--- config.mk ---
export PLATFORM = asap7
export DESIGN_NAME = spcpu_mem_bridge
export DESIGN_NICKNAME = d
export VERILOG_FILES = /design/src/rtl/spcpu_mem_bridge.sv
export SDC_FILE = /design/constraint.sdc
export NUM_CORES = 1
export LEC_CHECK = 0
export BUFFER_PORTS_ARGS = -buffer_cell BUFx2_ASAP7_75t_R
export CAP_MARGIN = 25
export CORE_ASPECT_RATIO = 0.75
export CORE_MARGIN = 1
export CORE_UTILIZATION = 45
export CORNER = TC
export DETAILED_ROUTE_END_ITERATION = 7
export PLACE_DENSITY = 0.68
export SLEW_MARGIN = 20
export SYNTH_ARGS = -nofsm -noshare
export SYNTH_HDL_FRONTEND = slang
export SYNTH_SLANG_ARGS = --single-unit
export TNS_END_PERCENT = 100
--- constraint.sdc ---
# times in ps, capacitances in fF
create_clock -name clk -period 410 [get_ports clk]
set_clock_uncertainty 15 [all_clocks]
set_input_delay 41 -clock clk [delete_from_list [all_inputs] [get_ports clk]]
set_output_delay 41 -clock clk [all_outputs]
set_load 0.5 [all_outputs]
--- src/rtl/spcpu_mem_bridge.sv ---
// spcpu data-port bridge to an 8-bit SRAM with fixed wait states.
// 16-bit accesses are split into two big-endian byte phases (addr, then addr+1).
module spcpu_mem_bridge #(
    parameter int unsigned ADDR_W      = 16,
    parameter int unsigned WAIT_STATES = 1
) (
    input  logic              clk,
    input  logic              reset,
    input  logic              cpu_req,
    input  logic [ADDR_W-1:0] cpu_addr,
    input  logic              cpu_we,
    input  logic              cpu_acc_sz,
    input  logic [15:0]       cpu_wdata,
    output logic [15:0]       cpu_rdata,
    output logic              cpu_ready,
    output logic              cpu_busy,
    output logic [ADDR_W-1:0] mem_addr,
    output logic [7:0]        mem_wdata,
    input  logic [7:0]        mem_rdata,
    output logic              mem_en,
    output logic              mem_we,
    output logic [15:0]       acc_count
);

    localparam logic [3:0] WAIT_LD = 4'(WAIT_STATES);

    typedef enum logic [1:0] {
        IDLE,
        BYTE0,
        BYTE1,
        DONE
    } state_e;

    state_e            state_q;
    logic [ADDR_W-1:0] addr_q;
    logic              we_q;
    logic              sz_q;
    logic [7:0]        wlo_q;
    logic [3:0]        wait_q;
    logic [7:0]        byte0_q;
    logic [15:0]       rdata_q;
    logic              ready_q;
    logic              en_q;
    logic              mwe_q;
    logic [ADDR_W-1:0] maddr_q;
    logic [7:0]        mwdata_q;
    logic [15:0]       acc_q;

    always_ff @(posedge clk) begin
        if (reset) begin
            state_q  <= IDLE;
            addr_q   <= '0;
            we_q     <= 1'b0;
            sz_q     <= 1'b0;
            wlo_q    <= '0;
            wait_q   <= '0;
            byte0_q  <= '0;
            rdata_q  <= '0;
            ready_q  <= 1'b0;
            en_q     <= 1'b0;
            mwe_q    <= 1'b0;
            maddr_q  <= '0;
            mwdata_q <= '0;
            acc_q    <= '0;
        end else begin
            ready_q <= 1'b0;
            case (state_q)
                IDLE: begin
                    if (cpu_req) begin
                        addr_q   <= cpu_addr;
                        we_q     <= cpu_we;
                        sz_q     <= cpu_acc_sz;
                        wlo_q    <= cpu_wdata[7:0];
                        wait_q   <= WAIT_LD;
                        en_q     <= 1'b1;
                        mwe_q    <= cpu_we;
                        maddr_q  <= cpu_addr;
                        mwdata_q <= cpu_acc_sz ? cpu_wdata[15:8] : cpu_wdata[7:0];
                        state_q  <= BYTE0;
                    end
                end
                BYTE0: begin
                    if (wait_q != 4'd0) begin
                        wait_q <= wait_q - 4'd1;
                    end else if (sz_q) begin
                        // mem_en stays high straight into the second byte
                        byte0_q  <= mem_rdata;
                        wait_q   <= WAIT_LD;
                        maddr_q  <= addr_q + ADDR_W'(1);
                        mwdata_q <= wlo_q;
                        state_q  <= BYTE1;
                    end else begin
                        en_q    <= 1'b0;
                        mwe_q   <= 1'b0;
                        ready_q <= 1'b1;
                        acc_q   <= acc_q + 16'd1;
                        if (!we_q) rdata_q <= {8'h00, mem_rdata};
                        state_q <= DONE;
                    end
                end
                BYTE1: begin
                    if (wait_q != 4'd0) begin
                        wait_q <= wait_q - 4'd1;
                    end else begin
                        en_q    <= 1'b0;
                        mwe_q   <= 1'b0;
                        ready_q <= 1'b1;
                        acc_q   <= acc_q + 16'd1;
                        if (!we_q) rdata_q <= {byte0_q, mem_rdata};
                        state_q <= DONE;
                    end
                end
                DONE: begin
                    state_q <= IDLE;
                end
                default: begin
                    state_q <= IDLE;
                end
            endcase
        end
    end

    assign cpu_busy  = (state_q != IDLE);
    assign cpu_rdata = rdata_q;
    assign cpu_ready = ready_q;
    assign mem_addr  = maddr_q;
    assign mem_wdata = mwdata_q;
    assign mem_en    = en_q;
    assign mem_we    = mwe_q;
    assign acc_count = acc_q;

endmodule

# After elaboration in Yosys (flattened, before gate mapping)

Cells that the tools add are included.

Register bits: 99
Bits of input ports: 45

$add $sub $neg: 3
Equality and inequality tests: 12
Multiplexer cells: 40
Bitwise operators: 1
Reduce and logical (&&, ||, !) cells: 14

Operators by type and width:

| operator                                                            | count |
|---|---|
| 16-bit two-way mux                                                  | 11 |
| 16-bit one-hot mux with 2 select lines                              | 3 |
| 16-bit by 1-bit adder with 16-bit output (second input constant)    | 2 |
| 8-bit two-way mux                                                   | 4 |
| 4-bit two-way mux                                                   | 4 |
| 2-bit inequality test (second input constant)                       | 8 |
| 8-bit one-hot mux with 2 select lines                               | 1 |
| 4-bit one-hot mux with 3 select lines                               | 1 |
| 4-bit AND reduction                                                 | 3 |
| 1-bit two-way mux                                                   | 9 |
| 2-bit one-hot mux with 4 select lines                               | 1 |
| 2-bit two-way mux                                                   | 3 |
| 1-bit one-hot mux with 3 select lines                               | 2 |
| 3-bit AND reduction                                                 | 2 |
| 6-bit AND reduction                                                 | 1 |
| 2-bit nonzero test                                                  | 3 |
| 5-bit AND reduction                                                 | 1 |
| 2-bit == test (second input constant)                               | 2 |
| 4-bit nonzero test                                                  | 1 |
| 4-bit by 1-bit subtractor with 4-bit output (second input constant) | 1 |
| 3-bit inequality test (second input constant)                       | 1 |
| 3-bit nonzero test                                                  | 1 |
| 2-bit by 1-bit == test with 1-bit output (second input constant)    | 1 |
| 2-bit zero test                                                     | 1 |
| 3 further kinds                                                     | 3 |

# Depth between registers and ports, before layout

Gate-level depths: netlist of run 1.

Word-level depth: 4
Mapped depth: 7
Mapped depth without buffers: 5

# Worst setup path after synthesis of run 1

Ideal clock, no wire load.

Kind: reg-to-reg
Start point: reg wait_q[2]
End point: reg byte0_q[5]
Library setup time: 20.1 ps
Arrival: 268.9 ps
Required time: 374.9 ps
Path slack: 105.9 ps
Stages on the path, launching flop included: 7
Buffers on the path: 1
Clock period less this slack: 304.1 ps
Cells stage by stage: DFFHQNx1 AND4x1 AND3x1 NAND2x1 BUFx3 NAND2x1 OA211x2

Longest elaborated chain between the ends: 3

RTL lines:

| element                              | line | source |
|---|---|---|
| from (decl)                          | 39   | `logic [3:0] wait_q;` |
| from (signal assigned)               | 84   | `wait_q <= wait_q - 4'd1;` |
| from (signal assigned)               | 103  | `wait_q <= wait_q - 4'd1;` |
| 4-bit nonzero test                   | 83   | `if (wait_q != 4'd0) begin` |
| 1-bit inverter (no source line)      | n/a  |  |
| 3-bit AND reduction (no source line) | n/a  |  |
| to (signal assigned)                 | 87   | `byte0_q <= mem_rdata;` |
| to (decl)                            | 40   | `logic [7:0] byte0_q;` |

Every way passes these cells.
A chain may end at the register's enable or synchronous reset.

# Final worst setup path of run 1

Start point: reg addr_q[1]
End point: reg maddr_q[15], in the netlist mem_addr[15]

Longest elaborated chain between the ends: 4

RTL lines:

| element                                  | line | source |
|---|---|---|
| from (decl)                              | 35   | `logic [ADDR_W-1:0] addr_q;` |
| from (signal assigned)                   | 70   | `addr_q <= cpu_addr;` |
| 16-bit by 1-bit adder with 16-bit output | 89   | `maddr_q <= addr_q + ADDR_W'(1);` |
| 16-bit two-way mux                       | 85   | `end else if (sz_q) begin` |
| 16-bit two-way mux                       | 83   |  |
| 16-bit one-hot mux with 2 select lines   | 67   | `case (state_q)` |
| to (signal assigned)                     | 77   | `maddr_q <= cpu_addr;` |
| to (signal assigned)                     | 89   |  |
| to (decl)                                | 45   | `logic [ADDR_W-1:0] maddr_q;` |

Every way passes these cells. The select of a mux whose other input is x is not followed.

==> summary.md, run 1 <==
| Metric | Value |
|---|---|
| Status | completed |
| Yosys top cell area share | 41.14% |
| Crit-path max FO | 10 |
| Bufs on Longest Clock Path | 2 |
| Hold/Removal Path Class | in2reg |
| Final ANT Viol Nets | 0 |
| TritonCTS buffer count | 9 |
| Core outline area | 151.3 sq um |
| Total Die Area | 210.4 sq um |
| Setup TNS | 0 ps |
| Final slew viol count | 0 |
| Fill cells | 801 |
| Power Density | 13860 nW/um^2 |
| Nature of the critical path startpoint | register |
| Synth-to-Final Area Change | 19.11% |
| GRT Total Usage | 8.334% |
| Final WL | 1.444 mm |
| Sequential element share of the synthesized area | 41.14% |
| Net count after synthesis | 586 |
| Synthesis Warnings | 1 |
| Maximum vdd drop | 0.003992 V |
| CTS tree | done |
| Share of cells above drive strength 1 | 44.17% |
| CP peak stage delay | 74 ps |
| Max-Cap Viols | 0 |
| Leak | 72.24 nW |
| Syn Area/Cell | 0.1297 sq um |
| Switching power | 0.0004083 W |
| IO Pins | 105 |
| Vias per cell | 7.033 |
| Synth cell types | 33 |
| CP max-delay cell | OR4x1 |
| Global route overflow | 0 |
| # clock sinks | 99 |
| Setup WS pre-CTS | 78.64 ps |
| M2 Routed Length | 622 um |
| Logic pwr share | 41.6% |
| Number of port buffers | 104 |
| DIE WIDTH | 16.42 um |
| # diodes | 0 |
| Cts repair resizes | 0 |
| Fin crit period | 334.5 ps |
| Sw frac | 35.24% |
| Drt first-iter violations | 168 |
| Critical path arrival | 375 ps |
| Vias in the first global route | 4919 |
| Slew margin rel. | 48.97% |
| Largest net degree at the start of global routing | 49 |
| Dpl hpwl | 1.008 mm |
| Internal Power | 0.0007503 W |
| Synth Register Bits | 99 |
| Cell taking the most area after synthesis | DFFHQNx1 |
| Worst Setup Slack, final | 75.49 ps |
| Largest cells by area after synthesis | DFFHQNx1 (41%), OA211x2 (10%), NAND2x1 (6.9%) |
| Seq pwr share | 41.4% |
| Highest clock rate | 2989 MHz |
| Worst-path clk slew | 31 ps |
| CTS root buffer | BUFx4 |
| Clock Latency Late Sink | 68 ps |
| 1st-pass router iterations | 4 |
| Slew @ Worst Pin | 163.3 ps |
| Global-route wire length before repair | 2.286 mm |
| R2R Setup Slk | 75 ps |
| Crit end category | register |
| Cell Area, Synth | 70.17 sq um |
| M3 WL post-DR | 638 um |
| DR vias | 5310 |
| Num rows | 39 |
| Initial Utilization | 46.40% |
| CP Cell Sequence | OR4x1, OR3x2, OR4x1, XOR2x2, AO32x1 |
| DR WL/cell | 1.913 um |
| Most frequent CP cell | OR4x1 |
| Period utilization | 81.59% |
| Final #Nets | 717 |
| RSZ-0062 raised after global routing | no |
| Routed wl M4 | 130 um |
| Worst Path Class, Setup | reg2reg |
| Final Hold Viols | 0 |
| Cell count after synthesis | 541 |
| Hold slack | 3.510 ps |
| RD Place Congestion | 0.5590 |
| Setup Viol. Count Final | 0 |
| Htree depth | 3 |
| Clock power frac | 17.1% |
| Critical Path RT | 450 ps |
| Chip height | 12.81 um |
| DRC | 0 |
## layer usage
| metal | track usage (%) | vias to the layer above | share of wire (%) |
|---|---|---|---|
| M7 | 0 | - | 0 |
| M6 | 0 | 0 | 0 |
| M1 | - | 2134 | - |
| M3 | 14.92 | 274 | 44 |
| M2 | 20.30 | 2837 | 43 |
| M4 | 3.613 | 65 | 9.0 |
| M5 | 2.280 | 0 | 3.7 |
## sequential cells by signal, indices dropped and copies added, names as in the netlist
name	cells
cpu_rdata	16
cpu_ready	1
sz_q	1
byte0_q	8
mem_addr	16
mem_en	1
acc_count	16
addr_q	16
we_q	1
state_q	2
wlo_q	8
mem_wdata	8
wait_q	4
mem_we	1
## power by group through the flow
stage	clock network [W]	logic [W]	registers, W
floorplan	0	0.000398	0.000480
global placement	0	0.000471	0.000492
detailed placement	0	0.000474	0.000493
CTS	0.000201	0.000481	0.000479
global route	0.000210	0.000509	0.000484
finish	0.000198	0.000481	0.000479
## layout by cell type (no fill, tap or decap), types with 3 or more instances in the layout
cell,n
AND2x2,24
AND3x1,16
AND5x1,3
AO21x1,32
AO31x2,3
AO32x1,6
AOI211x1,16
AOI21x1,8
BUFx2,150
BUFx3,8
BUFx4,9
DFFHQNx1,99
INVx1,70
INVx3,3
NAND2x1,55
NOR2x1,16
OA211x2,63
OA21x2,16
OAI21x1,8
OR2x2,8
OR3x1,18
OR4x1,22
XNOR2x2,4
## cell usage after synthesis
| cell type | number |
|---|---|
| DFFHQNx1 | 99 |
| INVx1 | 71 |
| OA211x2 | 63 |
| NAND2x1 | 55 |
| BUFx2 | 33 |
| AO21x1 | 32 |
| AND2x2 | 24 |
| OR4x1 | 22 |
| OR3x1 | 18 |
| AND3x1 | 16 |
| AOI211x1 | 16 |
| NOR2x1 | 16 |
| OA21x2 | 16 |
| AOI21x1 | 8 |
| OAI21x1 | 8 |
| OR2x2 | 8 |
| AO32x1 | 6 |
| XNOR2x2 | 4 |
| AND5x1 | 3 |
| AO31x2 | 3 |
| BUFx3 | 3 |
| AND4x1 | 2 |
| AO221x1 | 2 |
| BUFx6f | 2 |
| NAND3x1 | 2 |
| XOR2x2 | 2 |
| AO211x2 | 1 |
| AO33x2 | 1 |
| AOI221x1 | 1 |
| INVx2 | 1 |
| OR3x2 | 1 |
| OR5x1 | 1 |
| XNOR2x1 | 1 |
## cell families after synthesis
group | synth area share, %
AND/OR/NAND/NOR | 21.84
XOR/XNOR | 1.621
buffers and inverters | 8.726
AO/OA/AOI/OAI | 26.68
flip-flops | 41.14
## final timing paths
kind                 start             to  cells past startpoint
max              addr_q[1]   mem_addr[15]                      5
min             cpu_acc_sz           sz_q                      2
max reg2reg      addr_q[1]   mem_addr[15]                      5
min reg2reg  acc_count[13]  acc_count[13]                      1
## stage by stage
step                      utilization (%)  cells  total power, W  instance area, sq um
after floorplan                         -    541       0.0008783                 70.17
after global placement              51.43    693       0.0009628                 77.78
after detailed placement            51.43    693       0.0009670                 77.78
after CTS                           54.68    743        0.001162                 82.71
after global routing                55.26    755        0.001203                 83.59
final                               55.26    755        0.001159                 83.59
## what timing repair did
item,CTS,global route
hold buffers,34,12
setup buffers,0,0
endpoints found under the setup margin,0,0
endpoints found under the hold margin,41,12
## critical path: cells and delay by family (launching register included)
kind | cells | cell delay, ps
xor+xnor | 1 | 34
simple gates | 3 | 174
flops | 1 | 73
compound gates | 1 | 23
## final cells by class
class / instances / area (sq um) / share of cell area (%)
sequential: 99 / 28.87 / 34.54
inverter: 72 / 3.178 / 3.803
tap: 78 / 2.274 / 2.721
clock buffer: 11 / 1.793 / 2.145
multi-input combinational: 332 / 35.18 / 42.09
timing repair buffer: 158 / 11.63 / 13.92
clock inverter: 5 / 0.6561 / 0.7849
Power figures use the tool's default switching activity.
==> inputs of run 2 (changes only) <==
- PLACE_DENSITY: 0.68 -> 0.71
- clock period: 410 -> 290 ps (I/O delays scaled with it)
==> run 2 against run 1 <==
First-iteration DRC count is 14% higher. Cell count grew 8.2%. Die area unchanged. Utilization is 4.1 points higher. Highest routed layer unchanged. Worst setup slack worse by 67 ps.
==> summary.md, run 2 (synthesized netlist as in run 1, its figures left out) <==
| Metric | Value |
|---|---|
| Vias in the first global route | 5266 |
| Multi-input gate area | 35.41 sq um |
| CP Cell Sequence | OR3x2, AO21x1, BUFx6f, OR4x1, AOI221x1 |
| CTS tree | done |
| Worst Path Class, Setup | reg2reg |
| Storage element area | 28.88 sq um |
| IO Pins | 105 |
| Final WL | 1.516 mm |
| RD Place Congestion | 0.5661 |
| R2R Setup Slk | 8 ps |
| Placed cells | 730 |
| Cell family with most CP delay | simple AND/OR/NAND/NOR gates |
| Highest clock rate | 3552 MHz |
| Critical path arrival | 318 ps |
| Crit-path max FO | 12 |
| Non-Filler Instances | 817 |
| Global-route wire length before repair | 2.447 mm |
| DR vias | 5670 |
| Clock Latency Late Sink | 68 ps |
| 1st-pass router iterations | 4 |
| Final #Nets | 779 |
| Chip height | 12.81 um |
| Total Die Area | 210.4 sq um |
| Worst-path clk slew | 32 ps |
| DR WL/cell | 1.856 um |
| Max-Cap Viols | 0 |
| Vias per cell | 6.940 |
| Num rows | 39 |
| Status | completed |
| Most common cell after layout, fill and taps aside | BUFx2 |
| Power Density | 19970 nW/um^2 |
| DRC | 0 |
| Slew @ Worst Pin | 130.8 ps |
| Final slew viol count | 0 |
| RSZ-0062 raised after global routing | no |
| Crit end category | register |
| Core outline area | 151.3 sq um |
| # diodes | 0 |
| Dpl hpwl | 1.057 mm |
| CTS root buffer | BUFx4 |
| # clock sinks | 99 |
| Number of port buffers | 104 |
| Post-layout util | 59.36% |
| Share of cells above drive strength 1 | 49.80% |
| TritonCTS buffer count | 9 |
| Setup Viol. Count Final | 0 |
| Initial Utilization | 46.40% |
| Leak | 82.62 nW |
| Maximum vdd drop | 0.006411 V |
| Nature of the critical path startpoint | register |
| CP peak stage delay | 84 ps |
| Period utilization | 97.09% |
| Slew margin rel. | 59.12% |
| Synth-to-Final Area Change | 27.94% |
| DIE WIDTH | 16.42 um |
| Critical Path RT | 326 ps |
| Most frequent cells in the layout | BUFx2 (174), DFFHQNx1 (98), INVx1 (69) |
| Final ANT Viol Nets | 0 |
| Hold/Removal Path Class | in2reg |
| Bufs on Longest Clock Path | 2 |
| Fill cells | 786 |
| Final Hold Viols | 0 |
| CP max-delay cell | DFFHQNx2 |
| Global route overflow | 0 |
| Htree depth | 3 |
| GRT Total Usage | 8.955% |
| Fin crit period | 281.6 ps |
| Largest net degree at the start of global routing | 35 |
| Drt first-iter violations | 192 |
| CP Buf/Inv Count | 1 |
## run 2: path summary, 6_finish.rpt
| check | startpoint | endpoint | cells after the start |
|---|---|---|---|
| min reg2reg | mem_wdata[2] | mem_wdata[2] | 1 |
| min | cpu_addr[13] | mem_addr[13] | 4 |
| max | state_q[0] | acc_count[4] | 5 |
| max reg2reg | state_q[0] | acc_count[4] | 5 |
## run 2: final cells by class
type                    instances  share of cell area [%]
clock inverters                 3                  0.3248
well taps                      78                   2.533
inverters                      72                   3.556
multi-input cells             332                   39.44
clock buffers                  13                   2.972
repair buffers                220                   19.00
flip-flops and latches         99                   32.17
## run 2: tightest hold or removal path: stages
cell    delay [ps]
BUFx2           15
BUFx2           18
AO21x1          20
AO32x1          24
## run 2: repair_timing
action / in CTS / in global routing
resized for setup: 0 / 6
setup buffers: 0 / 1
setup endpoints to repair: 0 / 27
endpoints found under the hold margin: 53 / 1
hold buffers: 69 / 1
## run 2: where the power goes
group | switching [W] | internal [W] | leakage, nW | total, W
Combinational | 0.000392 | 0.000395 | 56.2 | 0.000787
Sequential | 0.0000618 | 0.000597 | 22.2 | 0.000658
Clock | 0.000149 | 0.000199 | 4.30 | 0.000348
Total | 0.000602 | 0.00119 | 82.6 | 0.00179
## run 2: through the flow
stage | hold WS [ps] | setup WS, ps | total power, W | area [sq um] | TNS, ps
after floorplan | 33.40 | -10.24 | 0.001245 | 70.26 | -13.72
after global placement | 42.12 | 14.69 | 0.001426 | 81.46 | 0
after detailed placement | 42.91 | 9.587 | 0.001434 | 81.46 | 0
after CTS | 0.2270 | 0.9530 | 0.001785 | 89.45 | 0
after global routing | 0.6415 | 1.937 | 0.001854 | 89.78 | 0
final | 4.801 | 8.450 | 0.001793 | 89.78 | 0
## run 2: per-layer routing
metal	share of wire [%]	up-vias	wire, um	GRT usage [%]
M1	-	2259	-	-
M2	41	2998	620	21.95
M3	44	347	673	16.02
M4	11	66	164	3.499
M5	3.8	0	58	2.693
M6	0	0	0	0
M7	0	-	0	0
==> inputs of run 3 (changes only) <==
- CORE_ASPECT_RATIO: 0.75 -> 0.5
==> run 3 against run 2 <==
Largest cell class unchanged. Power decreased by 5.0%. Combinational power down 2%. Utilization decreased by 1.3 points. Routed wire length is 0.99% lower. Critical path depth unchanged. Cell count fell by 2.1%. Critical path type unchanged. Sequential cell count stayed put. Critical endpoint is now mem_addr[15]. Global-route usage is 0.28 points lower. Largest power group unchanged. First-iteration DRC count decreased by 28%.
==> summary.md, run 3 (synthesized netlist as in run 1, its figures left out) <==
| Metric | Value |
|---|---|
| CTS tree | done |
| M2 Routed Length | 619 um |
| Core outline area | 152.1 sq um |
| Num rows | 32 |
| Placed cells | 715 |
| Largest net degree at the start of global routing | 50 |
| Period utilization | 98.17% |
| Hold slack | 3.487 ps |
| Nature of the critical path startpoint | register |
| IO Pins | 105 |
| Storage element area | 28.88 sq um |
| Most common cell after layout, fill and taps aside | BUFx2 |
| CP Buf/Inv Count | 0 |
| Synth-to-Final Area Change | 25.78% |
| Most frequent CP cell | OR4x1 |
| Bufs on Longest Clock Path | 2 |
| Setup Viol. Count Final | 0 |
| CP Cell Sequence | OR4x1, OR3x2, OR4x1, XOR2x2, AO32x1 |
| Max-Cap Viols | 0 |
| RD Place Congestion | 0.5351 |
| Multi-input gate area | 35.40 sq um |
| Highest metal layer with signal wires | M5 |
| Share of cells above drive strength 1 | 49.59% |
| Highest clock rate | 3512 MHz |
| Critical Path RT | 328 ps |
| Drt first-iter violations | 139 |
| Final Hold Viols | 0 |
| Status | completed |
| Initial Utilization | 46.14% |
| 1st-pass router iterations | 4 |
| Slew margin rel. | 61.25% |
| Critical path arrival | 323 ps |
| Total Die Area | 212.9 sq um |
| Final slew viol count | 0 |
| Hold/Removal Path Class | in2reg |
| Routed wl M4 | 134 um |
| GRT Total Usage | 8.675% |
| DR WL/cell | 1.876 um |
| Crit-path max FO | 5 |
| CP max-delay cell | DFFHQNx1 |
| CTS root buffer | BUFx4 |
| Crit end category | register |
| Placement Cell Area | 80.90 sq um |
| Vias in the first global route | 5438 |
| Final ANT Viol Nets | 0 |
| Final #Nets | 776 |
| Global route overflow | 0 |
| Htree depth | 3 |
| Global-route wire length before repair | 2.463 mm |
| Vias per cell | 6.975 |
| Clock Latency Late Sink | 66 ps |
| Fill cells | 804 |
| Leak | 80.80 nW |
| DIE WIDTH | 19.66 um |
| Power Density | 19290 nW/um^2 |
| Number of port buffers | 104 |
| DR vias | 5580 |
| RSZ-0062 raised after global routing | no |
| TritonCTS buffer count | 9 |
| Maximum vdd drop | 0.005651 V |
| DRC | 0 |
| Post-layout util | 58.03% |
| Non-Filler Instances | 800 |
| Slew @ Worst Pin | 124.0 ps |
| CP peak stage delay | 59 ps |
| Worst Path Class, Setup | reg2reg |
| Most frequent cells in the layout | BUFx2 (172), DFFHQNx1 (98), INVx1 (69) |
| M3 WL post-DR | 690 um |
| Fin area | 88.27 sq um |
| # clock sinks | 99 |
| Fin crit period | 284.7 ps |
| Worst-path clk slew | 31 ps |
| Dpl hpwl | 1.057 mm |
| Cell family with most CP delay | simple AND/OR/NAND/NOR gates |
| Chip height | 10.83 um |
| # diodes | 0 |
| Final WL | 1.501 mm |
run 3: cell types whose count changed in the layout (fill, tap and decap cells not counted), sizes merged:
cell,previous run,this run
BUF,233,230
run 3: through the flow:
| stage | TNS [ps] | power (W) | setup slack, ps |
|---|---|---|---|
| floorplan | -13.72 | 0.001245 | -10.24 |
| global placement | 0 | 0.001423 | 11.27 |
| detailed placement | 0 | 0.001429 | 8.170 |
| CTS | 0 | 0.001702 | 4.105 |
| global route | 0 | 0.001763 | 1.956 |
| finish | 0 | 0.001702 | 5.298 |
run 3: final timing paths:
check | startpoint | end | slack [ps] | cells past startpoint
hold reg to reg | mem_addr[1] | mem_addr[1] | 42 | 1
setup reg to reg | addr_q[2] | mem_addr[15] | 5 | 5
setup / recovery | addr_q[2] | mem_addr[15] | 5 | 5
hold / removal | cpu_addr[3] | mem_addr[3] | 3 | 4
run 3: worst min-delay path, stage by stage:
cell and delay, ps:
BUFx2 15, BUFx2 18, AO21x1 20, OA21x2 22
run 3: routing by layer:
layer | vias up | GRT usage (%)
M5 | 0 | 2.835
M6 | 0 | 0
M4 | 69 | 2.832
M1 | 2252 | -
M2 | 2959 | 20.38
M3 | 300 | 16.42
M7 | - | 0
run 3: cell type report:
cell class | count | area share (%)
multi-input combinational | 332 | 40.11
sequential | 99 | 32.72
timing repair buffer | 217 | 19.00
inverter | 72 | 3.617
clock buffer | 13 | 2.131
tap | 64 | 2.114
clock inverter | 3 | 0.3138
run 3: timing repair:
item	in CTS	in global routing
hold buffers	68	0
endpoints found under the setup margin	0	17
endpoints found under the hold margin	48	0
setup buffers	0	1
gates resized for setup	0	5
run 3: power by group:
group / switching, W / total (W) / internal [W] / leakage [nW]
clock: 0.000140 / 0.000271 / 0.000131 / 2.87
sequential: 0.0000617 / 0.000658 / 0.000597 / 22.2
combinational: 0.000387 / 0.000772 / 0.000386 / 55.8
total: 0.000588 / 0.00170 / 0.00111 / 80.8
